**config.mk**
```make
export PLATFORM = asap7
export DESIGN_NAME = adc_chan_scheduler
export DESIGN_NICKNAME = d
export VERILOG_FILES = /design/src/rtl/adc_chan_scheduler.sv
export SDC_FILE = /design/constraint.sdc
export NUM_CORES = 1
export LEC_CHECK = 0
export BUFFER_PORTS_ARGS = -buffer_cell BUFx4_ASAP7_75t_R
export CAP_MARGIN = 15
export CORE_UTILIZATION = 35
export CORNER = BC
export CTS_BUF_LIST = BUFx4_ASAP7_75t_R BUFx8_ASAP7_75t_R BUFx16f_ASAP7_75t_R
export DETAILED_ROUTE_END_ITERATION = 10
export PLACE_DENSITY = 0.58
export REMOVE_ABC_BUFFERS = 1
export SLEW_MARGIN = 20
export SYNTH_ARGS = -nofsm -noshare
export SYNTH_HDL_FRONTEND = slang
export SYNTH_SLANG_ARGS = --single-unit
```
**constraint.sdc**
```tcl
# times in ps, capacitances in fF
create_clock -name clk -period 470 [get_ports clk]
set_input_delay 94 -clock clk [delete_from_list [all_inputs] [get_ports clk]]
set_output_delay 94 -clock clk [all_outputs]
set_load 2 [all_outputs]
```
**src/rtl/adc_chan_scheduler.sv**
```systemverilog
// adc_chan_scheduler: round-robin scheduler sharing one ADC converter among NUM_CH channel enable FSMs.
// Optional feature macro: ADC_SCHED_TIMEOUT_EN enables the PWR_UP/PWR_DN timeout and the sticky tmo_err flag.
// Ports:
//   clk, rst          rising-edge clock, synchronous active-high reset
//   sched_en          scheduler enable; low forces a graceful power-down then IDLE
//   req               per-channel level service request
//   ng_active         abort; the active channel is powered down immediately
//   cfg_dwell         CONVERT duration in cycles (0 behaves as 1)
//   cfg_tmo           PWR_UP/PWR_DN cycle limit (timeout build only)
//   chan_powered_up   per-channel powered-up status
//   chan_powered_dn   per-channel powered-down status
//   err_clr           clears tmo_err (timeout build only)
//   chan_enable       one-hot or zero enable to the channel FSMs
//   grant_id          index of the channel being serviced
//   busy              high whenever the scheduler is not IDLE
//   conv_strobe       one-cycle pulse on normal CONVERT completion
//   tmo_err           sticky timeout flag
module adc_chan_scheduler #(
    parameter int NUM_CH = 4,
    parameter int TMO_W  = 12
) (
    input  logic                      clk,
    input  logic                      rst,
    input  logic                      sched_en,
    input  logic [NUM_CH-1:0]         req,
    input  logic                      ng_active,
    input  logic [7:0]                cfg_dwell,
    input  logic [TMO_W-1:0]          cfg_tmo,
    input  logic [NUM_CH-1:0]         chan_powered_up,
    input  logic [NUM_CH-1:0]         chan_powered_dn,
    input  logic                      err_clr,
    output logic [NUM_CH-1:0]         chan_enable,
    output logic [$clog2(NUM_CH)-1:0] grant_id,
    output logic                      busy,
    output logic                      conv_strobe,
    output logic                      tmo_err
);
    localparam int GW = $clog2(NUM_CH);

    typedef enum logic [1:0] {IDLE, PWR_UP, CONVERT, PWR_DN} state_t;

    state_t           state, state_nx;
    logic [TMO_W-1:0] cnt;
    logic [GW-1:0]    last_grant, last_nx, grant_nx, rr_pick;
    logic             abort, conv_done, tmo_hit, strobe_nx, tmo_set;
    logic [7:0]       dwell_eff;

    assign abort     = ~sched_en | ng_active;
    assign dwell_eff = cfg_dwell == 8'd0 ? 8'd1 : cfg_dwell;
    // cnt holds (cycles already spent in the state - 1), so +1 gives the cycle count including this one
    assign conv_done = int'(cnt) + 1 >= int'(dwell_eff);

`ifdef ADC_SCHED_TIMEOUT_EN
    assign tmo_hit = int'(cnt) + 1 >= int'(cfg_tmo);
`else
    logic unused_tmo;
    assign tmo_hit    = 1'b0;
    assign unused_tmo = ^{cfg_tmo, err_clr};
`endif

    // Walk offsets from NUM_CH down to 1 so the smallest offset after last_grant wins
    always_comb begin
        rr_pick = last_grant;
        for (int i = NUM_CH; i >= 1; i--)
            if (req[(int'(last_grant) + i) % NUM_CH])
                rr_pick = GW'((int'(last_grant) + i) % NUM_CH);
    end

    always_comb begin
        state_nx  = state;
        grant_nx  = grant_id;
        last_nx   = last_grant;
        strobe_nx = 1'b0;
        tmo_set   = 1'b0;
        case (state)
            IDLE:
                if (sched_en & |req & ~ng_active) begin
                    state_nx = PWR_UP;
                    grant_nx = rr_pick;
                end
            PWR_UP:
                if (abort)
                    state_nx = PWR_DN;
                else if (chan_powered_up[grant_id])
                    state_nx = CONVERT;
                else if (tmo_hit) begin
                    state_nx = PWR_DN;
                    tmo_set  = 1'b1;
                end
            CONVERT:
                if (abort)
                    state_nx = PWR_DN;
                else if (conv_done) begin
                    state_nx  = PWR_DN;
                    strobe_nx = 1'b1;
                end
            PWR_DN:
                if (chan_powered_dn[grant_id] | tmo_hit) begin
                    state_nx = IDLE;
                    last_nx  = grant_id;
                    tmo_set  = ~chan_powered_dn[grant_id];
                end
            default: state_nx = IDLE;
        endcase
    end

    // Outputs are registered from the next-state decision so they line up with the state they describe
    always_ff @(posedge clk) begin
        if (rst) begin
            state       <= IDLE;
            cnt         <= '0;
            last_grant  <= GW'(NUM_CH - 1);
            grant_id    <= '0;
            chan_enable <= '0;
            busy        <= 1'b0;
            conv_strobe <= 1'b0;
            tmo_err     <= 1'b0;
        end else begin
            state       <= state_nx;
            cnt         <= state_nx != state ? '0 : (&cnt ? cnt : cnt + 1'b1);
            last_grant  <= last_nx;
            grant_id    <= grant_nx;
            chan_enable <= (state_nx == PWR_UP || state_nx == CONVERT) ? NUM_CH'(1) << grant_nx : '0;
            busy        <= state_nx != IDLE;
            conv_strobe <= strobe_nx;
`ifdef ADC_SCHED_TIMEOUT_EN
            tmo_err     <= tmo_set | (tmo_err & ~err_clr);
`else
            tmo_err     <= 1'b0;
`endif
        end
    end
endmodule

```
==> qor.tcl, run 1 <==
set qor(status) {completed}
set qor(route.final.wire_length_um) 429
set qor(dr.first_iter.drc_count) 67
set qor(reg2reg_to) {cnt[1]}
set qor(layout-drive-gt1-share) 0.399
set qor(grt_use_total) 0.0492
set qor(route.vias.total) 1806
set qor(worst_slew_margin_rel) 0.767
set qor(cts_tree) {done}
set qor(hp-class) {flop to flop}
set qor(buffers_added_on_ports) 31
set qor(setup_viol) 0
set qor(layoutNonFillerInstCount) 295
set qor(dp.cells) 291
set qor(ios) 46
set qor(slew_violations) 0
set qor(crit-reg2reg-launch) {cnt[0]}
set qor(critPathMaxStageDelay_ps) 67
set qor(yosys_warnings) 1
set qor(async_reset_ff_frac) 0
set qor(worstHoldEndpoint) {conv_strobe}
set qor(ys.flop_type) {DFFHQNx1_ASAP7_75t_R}
set qor(finalNetCount) 271
set qor(grt_remaining_overflow) 0
set qor(via_per_inst) 6.12
set qor(route.top_layer_used) {M5}
set qor(synth_seq_area_share) 0.278
set qor(drt_pass1_iterations) 2
set qor(timing.critical_path.cells) {OR5x1, OA211x2, OR3x1, OA211x2, OA211x2, OA31x2, OA211x2}
set qor(route.detailed.drc) 0
set qor(reg2reg_path_depth) 7
set qor(hold_path_depth) 2
set qor(maxCapViolCount) 0
set qor(tightest_slew_ps) 74.5
set qor(wire_length_of_the_first_global_routing_pass_um) 728
set qor(cts_made_buffers) 3
set qor(final_common_cell) {BUFx4_ASAP7_75t_R}
set qor(number_of_post_cts_setup_repair_buffers) 0
set qor(endpoint_kind) {flop}
set qor(timing_hold_violations_final) 0
set qor(core_area_um2) 70.5
set qor(fill_cells) 374
set qor(holdCritStartpoint) {state[1]}
set qor(number_of_register_bits_inferred_by_synthesis) 24
set qor(clock_latency_late_sink_ps) 40
set qor(drt_antenna_net_count) 0
set qor(power-per-cell-area_mw_per_mm2) 6440
set qor(cts.clk_slew.worst_paths_ps) 20
set qor(cts.repair.resized) 0
set qor(layout_common_cells) {BUFx4_ASAP7_75t_R (34), INVx1_ASAP7_75t_R (31), DFFHQNx1_ASAP7_75t_R (24), OA211x2_ASAP7_75t_R (14), OR3x1_ASAP7_75t_R (13)}
set qor(root_buffer) {BUFx4_ASAP7_75t_R}
set qor(detailed_place_hpwl_um) 340
set qor(dr_wl_m3_um) 196
set qor(rsz0062_at_grt) {no}
set qor(yosys.cell_types.count) 31
set qor(area_of_the_die_um2) 110
set qor(synthesis.area_per_instance_um2) 0.119
set qor(post-route-period-util) 0.670
set qor(worstSetupStartpointType) {flop}
set qor(timing.critical_path.mode_cell) {OA211x2_ASAP7_75t_R}
set qor(ctsHoldBuffers) 0
set qor(syn_std_cell_area_um2) 25.2
set qor(synthesis_to_finish_area_growth_pct) 16.3
set qor(detail_route.wl_per_cell_um) 1.45
set qor(grt_pass1_vias) 1755
set qor(timing.setup.critical_path_class) {flop to flop}
set qor(synth.largest_area_cell) {DFFHQNx1_ASAP7_75t_R}
set qor(start_util) 0.357
set qor(crit_path_max_fanout) 12
set qor(m2_length_um) 190
set qor(maximum_frequency_from_static_timing_analysis_mhz) 3170
set qor(route.m4.wl_um) 20
set qor(die_h_um) 10.5
set qor(insertedDiodeCount) 0
set qor(clkSinkCount) 24
set qor(synth.top_cells.by_area) {DFFHQNx1_ASAP7_75t_R (28%), OA211x2_ASAP7_75t_R (6.5%), INVx1_ASAP7_75t_R (5.4%), OA21x2_ASAP7_75t_R (4.9%), OR3x1_ASAP7_75t_R (4.5%)}
set qor(worst_clock_skew_ps) 2.16
set qor(chipWidth_um) 10.5
set qor(period_needed_ps) 315
set qor(worst_path_max_delay_cell) {OR5x1_ASAP7_75t_R}
set qor(synth_top_area_frac) 0.278
set qor(syn-instance-count) 212
set qor(power.leakage_nw) 18.3
set qor(rows) 31
set qor(setup_tns_ps) 0
set qor(worst_ir_drop_vdd_mv) 1.45
set qor(cts-htree-levels) 1
set qor(max-clock-path-buffers) 2
set qor(grt_max_degree) 15
set qor(worstPathRequired_ps) 511
set qor(reg2reg_slack_ps) 155
set qor(gp_congestion) 0.505
set qor(critical_path_arrival_ps) 356
==> per-stage QoR <==
stage                util  area (um2)  hold slack, ps  setup WS, ps  power (mW)
floorplan               -        23.9            48.3           174       0.133
global placement    0.410        28.9            52.5           152       0.151
detailed placement  0.410        28.9            51.3           151       0.151
CTS                 0.415        29.3            51.5           156       0.190
global route        0.415        29.3            53.3           148       0.195
finish              0.415        29.3            51.0           155       0.189
==> sequential cells by signal, indices dropped and copies added (netlist names) <==
signal / count
chan_enable: 4
conv_strobe: 1
grant_id: 2
busy: 1
cnt: 12
last_grant: 2
state: 2
==> area by class of cell <==
type | count | area [um2] | share of cell area
clock buffer | 3 | 0.306 | 0.0105
clock inverter | 1 | 0.0729 | 0.00249
inverter | 31 | 1.36 | 0.0463
multi-input combinational | 142 | 15.5 | 0.531
sequential | 24 | 7.00 | 0.239
tap | 62 | 1.81 | 0.0617
tie | 1 | 0.0437 | 0.00149
timing repair buffer | 31 | 3.16 | 0.108
==> cells in the mapped netlist (2+ instances only) <==
master,n
AND4x1_ASAP7_75t_R,3
OR4x1_ASAP7_75t_R,6
BUFx2_ASAP7_75t_R,11
INVx1_ASAP7_75t_R,31
AND3x1_ASAP7_75t_R,7
AND2x2_ASAP7_75t_R,4
BUFx6f_ASAP7_75t_R,3
AOI21x1_ASAP7_75t_R,6
AO221x1_ASAP7_75t_R,2
NAND2x1_ASAP7_75t_R,12
OA21x2_ASAP7_75t_R,12
OAI22x1_ASAP7_75t_R,2
OA31x2_ASAP7_75t_R,3
XOR2x2_ASAP7_75t_R,3
AO21x1_ASAP7_75t_R,9
OR2x2_ASAP7_75t_R,11
OA211x2_ASAP7_75t_R,14
AND5x1_ASAP7_75t_R,3
DFFHQNx1_ASAP7_75t_R,24
MAJx2_ASAP7_75t_R,2
AOI211x1_ASAP7_75t_R,2
OAI21x1_ASAP7_75t_R,6
AND2x4_ASAP7_75t_R,2
XNOR2x2_ASAP7_75t_R,6
NOR2x1_ASAP7_75t_R,10
OR3x1_ASAP7_75t_R,13
==> metal layers <==
layer  track usage  up-vias
M5          0.0233        0
M3          0.0937       72
M7               0        -
M1               -      768
M2           0.113      943
M6               0        0
M4         0.00992       23
==> how the worst max path moves through the flow <==
| stage | endpoint | start | depth (start not counted) |
|---|---|---|---|
| after floorplan | cnt[10] | cnt[0] | 7 |
| after global placement | cnt[1] | cnt[0] | 7 |
| after detailed placement | cnt[1] | cnt[0] | 7 |
| after CTS | cnt[1] | cnt[0] | 7 |
| after global routing | cnt[1] | cnt[0] | 7 |
| final | cnt[1] | cnt[0] | 7 |
==> power breakdown <==
part / total [mW] / internal, mW / switching, mW
sequential: 0.0934 / 0.0846 / 0.00876
clock: 0.0410 / 0.0166 / 0.0245
combinational: 0.0543 / 0.0289 / 0.0254
==> logic make-up after synthesis <==
| group | count (synthesis) | share of synthesized area |
|---|---|---|
| xor gates and xnor gates | 9 | 0.0573 |
| adders and majority gates | 2 | 0.0104 |
| AOI/OAI and AO/OA | 58 | 0.279 |
| buffers and inverters | 45 | 0.103 |
| and+or+nand+nor | 73 | 0.271 |
| other | 1 | 0.00174 |
| DFF | 24 | 0.278 |
==> critical path, delay by kind of cell, from the launching register on <==
family	cells	cell delay [ps]
compound gates	5	157
simple gates	2	87
flops	1	66
Note: power is estimated with default switching activity, not from simulation.
==> run 2, diff against run 1 <==
- ABC_AREA: default -> 1
- clock period: 470 -> 300 ps (I/O delays scaled with it)
==> run 2 against run 1 <==
  * Worst setup slack got worse by 140 ps
  * Maximum frequency grew 12%
  * Hold slack got worse by 17 ps
  * Critical path type unchanged
  * Largest power group unchanged
  * Highest routed layer unchanged
==> qor.tcl, run 2 <==
set qor(ios) 46
set qor(final_common_cell) {INVx1_ASAP7_75t_R}
set qor(synthesis_to_finish_area_growth_pct) 19.6
set qor(cts_made_buffers) 3
set qor(syn-instance-count) 253
set qor(root_buffer) {BUFx4_ASAP7_75t_R}
set qor(reg2reg_slack_ps) 19
set qor(grt_remaining_overflow) 0
set qor(power.leakage_nw) 20.5
set qor(power-per-cell-area_mw_per_mm2) 9180
set qor(synth_seq_area_share) 0.247
set qor(total_power_uw) 311
set qor(crit_path_max_fanout) 12
set qor(syn_std_cell_area_um2) 28.4
set qor(period_needed_ps) 281
set qor(register_bank_with_the_most_flops) {cnt}
set qor(layout_common_cells) {INVx1_ASAP7_75t_R (53), BUFx4_ASAP7_75t_R (34), NAND2x1_ASAP7_75t_R (31), AOI21x1_ASAP7_75t_R (27), NOR2x1_ASAP7_75t_R (25)}
set qor(yosys_warnings) 1
set qor(core_area_um2) 79.9
set qor(setup_viol) 0
set qor(synth_top_area_frac) 0.247
set qor(rsz0062_at_grt) {no}
set qor(power.switching_uw) 106
set qor(cts.repair.resized) 0
set qor(timing.setup.critical_path_class) {flop to flop}
set qor(main_combinational_cell_family_by_area_after_synthesis) {simple AND/OR/NAND/NOR gates}
set qor(largest_reg_flops) 12
set qor(synth.top_cells.by_area) {DFFHQNx1_ASAP7_75t_R (25%), AOI21x1_ASAP7_75t_R (11%), NAND2x1_ASAP7_75t_R (9.6%), INVx1_ASAP7_75t_R (8.2%), NOR2x1_ASAP7_75t_R (7.7%)}
set qor(post_synth_and_or_nand_nor_area_fraction) 0.366
set qor(power.share.clock) 0.214
set qor(synthesis.area_per_instance_um2) 0.112
set qor(wire_length_of_the_first_global_routing_pass_um) 788
set qor(synth_adder_area_share) 0
set qor(reg2reg_path_depth) 14
set qor(grt_pass1_vias) 1863
set qor(synth_xor_xnor_area_share) 0.0452
set qor(layout-drive-gt1-share) 0.260
set qor(maximum_frequency_from_static_timing_analysis_mhz) 3560
set qor(gp_congestion) 0.548
set qor(biggestRegsByFlops) {cnt (12), chan_enable (4)}
set qor(ys_top_cells_by_count) {INVx1_ASAP7_75t_R (53), NAND2x1_ASAP7_75t_R (31), AOI21x1_ASAP7_75t_R (27), NOR2x1_ASAP7_75t_R (25), DFFHQNx1_ASAP7_75t_R (24)}
set qor(hold_path_depth) 2
set qor(slew_violations) 0
set qor(route.detailed.drc) 0
set qor(swShare) 0.340
set qor(number_of_register_bits_inferred_by_synthesis) 24
set qor(die_h_um) 11.0
set qor(rows) 33
set qor(cts.clk_slew.worst_paths_ps) 21
set qor(critical_path_arrival_ps) 311
set qor(max-clock-path-buffers) 2
set qor(share_seq_of_total_power) 0.444
set qor(grt_max_degree) 15
set qor(cts-htree-levels) 1
set qor(synth_most_common_cell) {INVx1_ASAP7_75t_R}
set qor(combPwrFrac) 0.342
set qor(fill_cells) 430
set qor(endpoint_kind) {flop}
set qor(tightest_slew_ps) 105
set qor(hp-class) {input port to flop}
set qor(synthesized_area_fraction_occupied_by_ao_oa_aoi_and_oai_cells) 0.239
set qor(route.vias.total) 1897
set qor(route.m4.wl_um) 19
set qor(ctsHoldBuffers) 0
set qor(via_per_inst) 5.34
set qor(worst_ir_drop_vdd_mv) 2.54
set qor(timing_hold_violations_final) 0
set qor(status) {completed}
set qor(sequential_cell_area_um2) 7.00
set qor(ys.flop_type) {DFFHQNx1_ASAP7_75t_R}
set qor(worst_slew_margin_rel) 0.672
set qor(dr.first_iter.drc_count) 35
set qor(async_reset_ff_frac) 0
set qor(chipWidth_um) 11.0
set qor(route.final.wire_length_um) 449
set qor(clock_latency_late_sink_ps) 41
set qor(setup_tns_ps) 0
set qor(worstPathRequired_ps) 330
set qor(detail_route.wl_per_cell_um) 1.26
set qor(yosys.cell_types.count) 26
set qor(start_util) 0.355
set qor(dr_wl_m3_um) 207
set qor(insertedDiodeCount) 0
set qor(finalNetCount) 327
set qor(worst_clock_skew_ps) 2.24
set qor(intPower_uw) 205
set qor(number_of_post_cts_setup_repair_buffers) 0
set qor(multi_input_area_um2) 18.5
set qor(detailed_place_hpwl_um) 383
set qor(m2_length_um) 209
set qor(post-route-period-util) 0.935
set qor(synth.largest_area_cell) {DFFHQNx1_ASAP7_75t_R}
set qor(clkSinkCount) 24
set qor(buffers_added_on_ports) 31
set qor(worstSetupStartpointType) {flop}
set qor(cts_tree) {done}
set qor(drt_antenna_net_count) 0
set qor(maxCapViolCount) 0
set qor(grt_use_total) 0.0486
set qor(area_of_the_die_um2) 121
set qor(drt_pass1_iterations) 2
-- run 2: final cells by class --
type,count,area share
Multi-Input combinational cell,168,0.544
Tap cell,66,0.0567
Tie cell,1,0.00129
Sequential cell,24,0.206
Clock inverter,1,0.00215
Inverter,55,0.0718
Clock buffer,3,0.00902
Timing Repair Buffer,37,0.109
-- run 2: cells by family after synthesis --
kind of cell | Yosys count
flops | 24
other cells | 1
simple gates | 99
compound gates | 61
xor+xnor | 8
buf+inv | 60
-- run 2: power groups by stage --
stage / sequential [mW] / clock, mW / combinational [mW]
after global placement: 0.143 / 0 / 0.107
after floorplan: 0.145 / 0 / 0.0754
after detailed placement: 0.143 / 0 / 0.107
after CTS: 0.138 / 0.0685 / 0.108
final: 0.138 / 0.0666 / 0.106
after global routing: 0.139 / 0.0717 / 0.112
-- run 2: routing by layer --
| layer | GRT usage | part of all wire | vias to the layer above |
|---|---|---|---|
| M1 | - | - | 860 |
| M7 | 0 | 0 | - |
| M5 | 0.0120 | 0.029 | 0 |
| M6 | 0 | 0 | 0 |
| M3 | 0.0950 | 0.46 | 56 |
| M4 | 0.0122 | 0.042 | 13 |
| M2 | 0.117 | 0.47 | 968 |
-- run 2: path summary, 6_finish.rpt --
check                     end     start
setup / recovery       cnt[0]    cnt[1]
hold / removal       state[0]       rst
setup reg to reg       cnt[0]    cnt[1]
hold reg to reg   conv_strobe  state[1]
-- run 2: metrics by stage --
| step | std cells | area, um2 | worst slack (ps) | hold WS, ps | utilization |
|---|---|---|---|---|---|
| floorplan | 248 | 27.9 | 14.7 | 51.3 | - |
| global placement | 351 | 33.5 | 19.4 | 55.2 | 0.420 |
| detailed placement | 351 | 33.5 | 18.8 | 55.4 | 0.420 |
| CTS | 355 | 33.9 | 17.8 | 33.9 | 0.425 |
| global route | 355 | 33.9 | 6.14 | 33.5 | 0.425 |
| finish | 355 | 33.9 | 19.5 | 34.3 | 0.425 |
-- run 2: worst max-delay path, cell delays in order, from the launching register on --
cell                  delay [ps]
DFFHQNx1_ASAP7_75t_R          48
NOR2x2_ASAP7_75t_R            21
BUFx3_ASAP7_75t_R             22
NAND3x1_ASAP7_75t_R           14
NAND2x1_ASAP7_75t_R           17
NAND3x1_ASAP7_75t_R           21
NAND2x1_ASAP7_75t_R           12
NAND2x1_ASAP7_75t_R           13
INVx1_ASAP7_75t_R              8
NOR2x1_ASAP7_75t_R             9
NAND2x1_ASAP7_75t_R            9
OAI21x1_ASAP7_75t_R           12
AO21x1_ASAP7_75t_R            19
NAND2x2_ASAP7_75t_R           24
AOI21x1_ASAP7_75t_R           15
==> run 3, diff against run 2 <==
- ABC_AREA: 1 -> default
- REMOVE_ABC_BUFFERS: 1 -> default
==> run 3 against run 2 <==
  * Die area decreased by 9.3%
  * Maximum frequency increased by 2.3%
  * Worst setup slack improved by 6.3 ps
  * Final area decreased by 12%
  * Critical endpoint is now cnt[11]
  * Non-clock buffer count increased by 2
  * Core utilization increased by 0.056 points
  * Hold slack got worse by 1.9 ps
  * Via count decreased by 3.6%
  * Clock skew increased by 0.15 ps
  * Count of clock-buffer cells in the layout unchanged
==> qor.tcl, run 3 (synthesis gave the netlist of run 1 again) <==
set qor(status) {completed}
set qor(holdCritStartpoint) {rst}
set qor(final_util) 0.425
set qor(route.vias.total) 1829
set qor(reg2reg_path_depth) 9
set qor(timing_hold_violations_final) 0
set qor(timing.setup.critical_path_class) {flop to flop}
set qor(period_needed_ps) 274
set qor(setup_tns_ps) 0
set qor(die_h_um) 10.5
set qor(critical_path_arrival_ps) 314
set qor(grt_pass1_vias) 1689
set qor(detailed_place_hpwl_um) 356
set qor(clock_latency_late_sink_ps) 41
set qor(detail_route.wl_per_cell_um) 1.48
set qor(fill_cells) 375
set qor(biggestRegsByFlops) {cnt (12), chan_enable (4)}
set qor(grt_use_total) 0.0504
set qor(via_per_inst) 6.04
set qor(cts.repair.resized) 0
set qor(crit-reg2reg-launch) {cnt[4]}
set qor(maxCapViolCount) 0
set qor(insertedDiodeCount) 0
set qor(maximum_frequency_from_static_timing_analysis_mhz) 3650
set qor(worstSetupStartpointType) {flop}
set qor(cts-htree-levels) 1
set qor(ctsHoldBuffers) 0
set qor(synthesis_to_finish_area_growth_pct) 19.1
set qor(worstHoldEndpoint) {busy}
set qor(start_util) 0.357
set qor(finalNetCount) 279
set qor(reg2reg_slack_ps) 26
set qor(final_common_cell) {BUFx4_ASAP7_75t_R}
set qor(drt_pass1_iterations) 2
set qor(crit_path_max_fanout) 12
set qor(route.final.wire_length_um) 447
set qor(worst_clock_skew_ps) 2.39
set qor(worst_slew_margin_rel) 0.805
set qor(setup.worst_path.start) {cnt[4]}
set qor(clkSinkCount) 24
set qor(area_of_the_die_um2) 110
set qor(chipWidth_um) 10.5
set qor(dr.first_iter.drc_count) 43
set qor(hp-class) {input port to flop}
set qor(core_area_um2) 70.5
set qor(setup_viol) 0
set qor(power-per-cell-area_mw_per_mm2) 10100
set qor(gp_congestion) 0.537
set qor(cts_tree) {done}
set qor(worstPathRequired_ps) 339
set qor(post-route-period-util) 0.914
set qor(ios) 46
set qor(drt_antenna_net_count) 0
set qor(reg2reg_to) {cnt[11]}
set qor(syn_nets) 249
set qor(layout_common_cells) {BUFx4_ASAP7_75t_R (34), INVx1_ASAP7_75t_R (31), DFFHQNx1_ASAP7_75t_R (24), OA211x2_ASAP7_75t_R (14), OR3x1_ASAP7_75t_R (13)}
set qor(worst_ir_drop_vdd_mv) 2.24
set qor(grt_remaining_overflow) 0
set qor(grt_max_degree) 15
set qor(layout-drive-gt1-share) 0.419
set qor(max-clock-path-buffers) 2
set qor(register_bank_with_the_most_flops) {cnt}
set qor(root_buffer) {BUFx4_ASAP7_75t_R}
set qor(tightest_slew_ps) 62.3
set qor(route.detailed.drc) 0
set qor(wire_length_of_the_first_global_routing_pass_um) 733
set qor(total_power_uw) 301
set qor(endpoint_kind) {flop}
set qor(rows) 31
set qor(number_of_post_cts_setup_repair_buffers) 0
set qor(power.leakage_nw) 19.4
set qor(largest_reg_flops) 12
set qor(cts_made_buffers) 3
set qor(cts.clk_slew.worst_paths_ps) 21
set qor(buffers_added_on_ports) 31
set qor(slew_violations) 0
set qor(rsz0062_at_grt) {no}
set qor(hold_path_depth) 2
==> run 3: cell types whose count changed in the layout (fill, tap and decap cells not counted), sizes merged, moves of 10 or more <==
cell,delta
AOI21,-21
INV,-24
NAND2,-24
NOR2,-19
OA211,+14
OR2,+10
OR3,+12
==> run 3: per-stage QoR <==
step / cell area [um2] / worst slack (ps) / hold WS [ps] / instances
after detailed placement: 29.6 / 25.7 / 52.7 / 299
final: 30.0 / 25.7 / 32.5 / 303
after global placement: 29.6 / 25.2 / 52.8 / 299
after CTS: 30.0 / 26.1 / 32.4 / 303
after global routing: 30.0 / 18.6 / 31.1 / 303
after floorplan: 25.2 / 34.0 / 48.3 / 212
==> run 3: critical path, cell delays in order, from the launching register on <==
cell and delay (ps):
DFFHQNx1_ASAP7_75t_R 48, OR5x1_ASAP7_75t_R 35, BUFx3_ASAP7_75t_R 21, XNOR2x2_ASAP7_75t_R 26, XNOR2x2_ASAP7_75t_R 25, OR3x1_ASAP7_75t_R 23, OA211x2_ASAP7_75t_R 28, OA31x2_ASAP7_75t_R 28
BUFx3_ASAP7_75t_R 21, AND2x4_ASAP7_75t_R 14
==> run 3: worst max-delay path by stage <==
stage / to / slack [ps] / cells after the start
2_1_floorplan: chan_enable[0] / 34 / 9
3_3_place_gp: cnt[7] / 25 / 9
3_5_place_dp: cnt[7] / 26 / 9
4_1_cts: cnt[11] / 26 / 9
5_1_grt: cnt[11] / 19 / 9
6_report: cnt[11] / 26 / 9
==> run 3: area by class of cell <==
type                            count  area (um2)  share of cell area
Multi-Input combinational cell    142        15.5               0.518
Sequential cell                    24        7.00               0.233
Timing Repair Buffer               39        3.86               0.129
Tap cell                           62        1.81              0.0603
Inverter                           31        1.36              0.0452
Clock buffer                        3       0.306              0.0102
Clock inverter                      1      0.0729             0.00243
Tie cell                            1      0.0437             0.00146
==> run 3: per-layer routing <==
layer	vias to the layer above	global-route usage	wire length [um]
M7	-	0	0
M4	13	0.0118	27
M2	967	0.120	197
M1	784	-	-
M5	0	0.0214	17
M6	0	0	0
M3	65	0.0931	205
==> run 3: where the power goes <==
part / leakage, nW / internal, mW / switching (mW) / total (mW)
combinational: 15.2 / 0.0489 / 0.0477 / 0.0966
sequential: 3.85 / 0.132 / 0.00687 / 0.139
clock: 0.277 / 0.0260 / 0.0395 / 0.0655
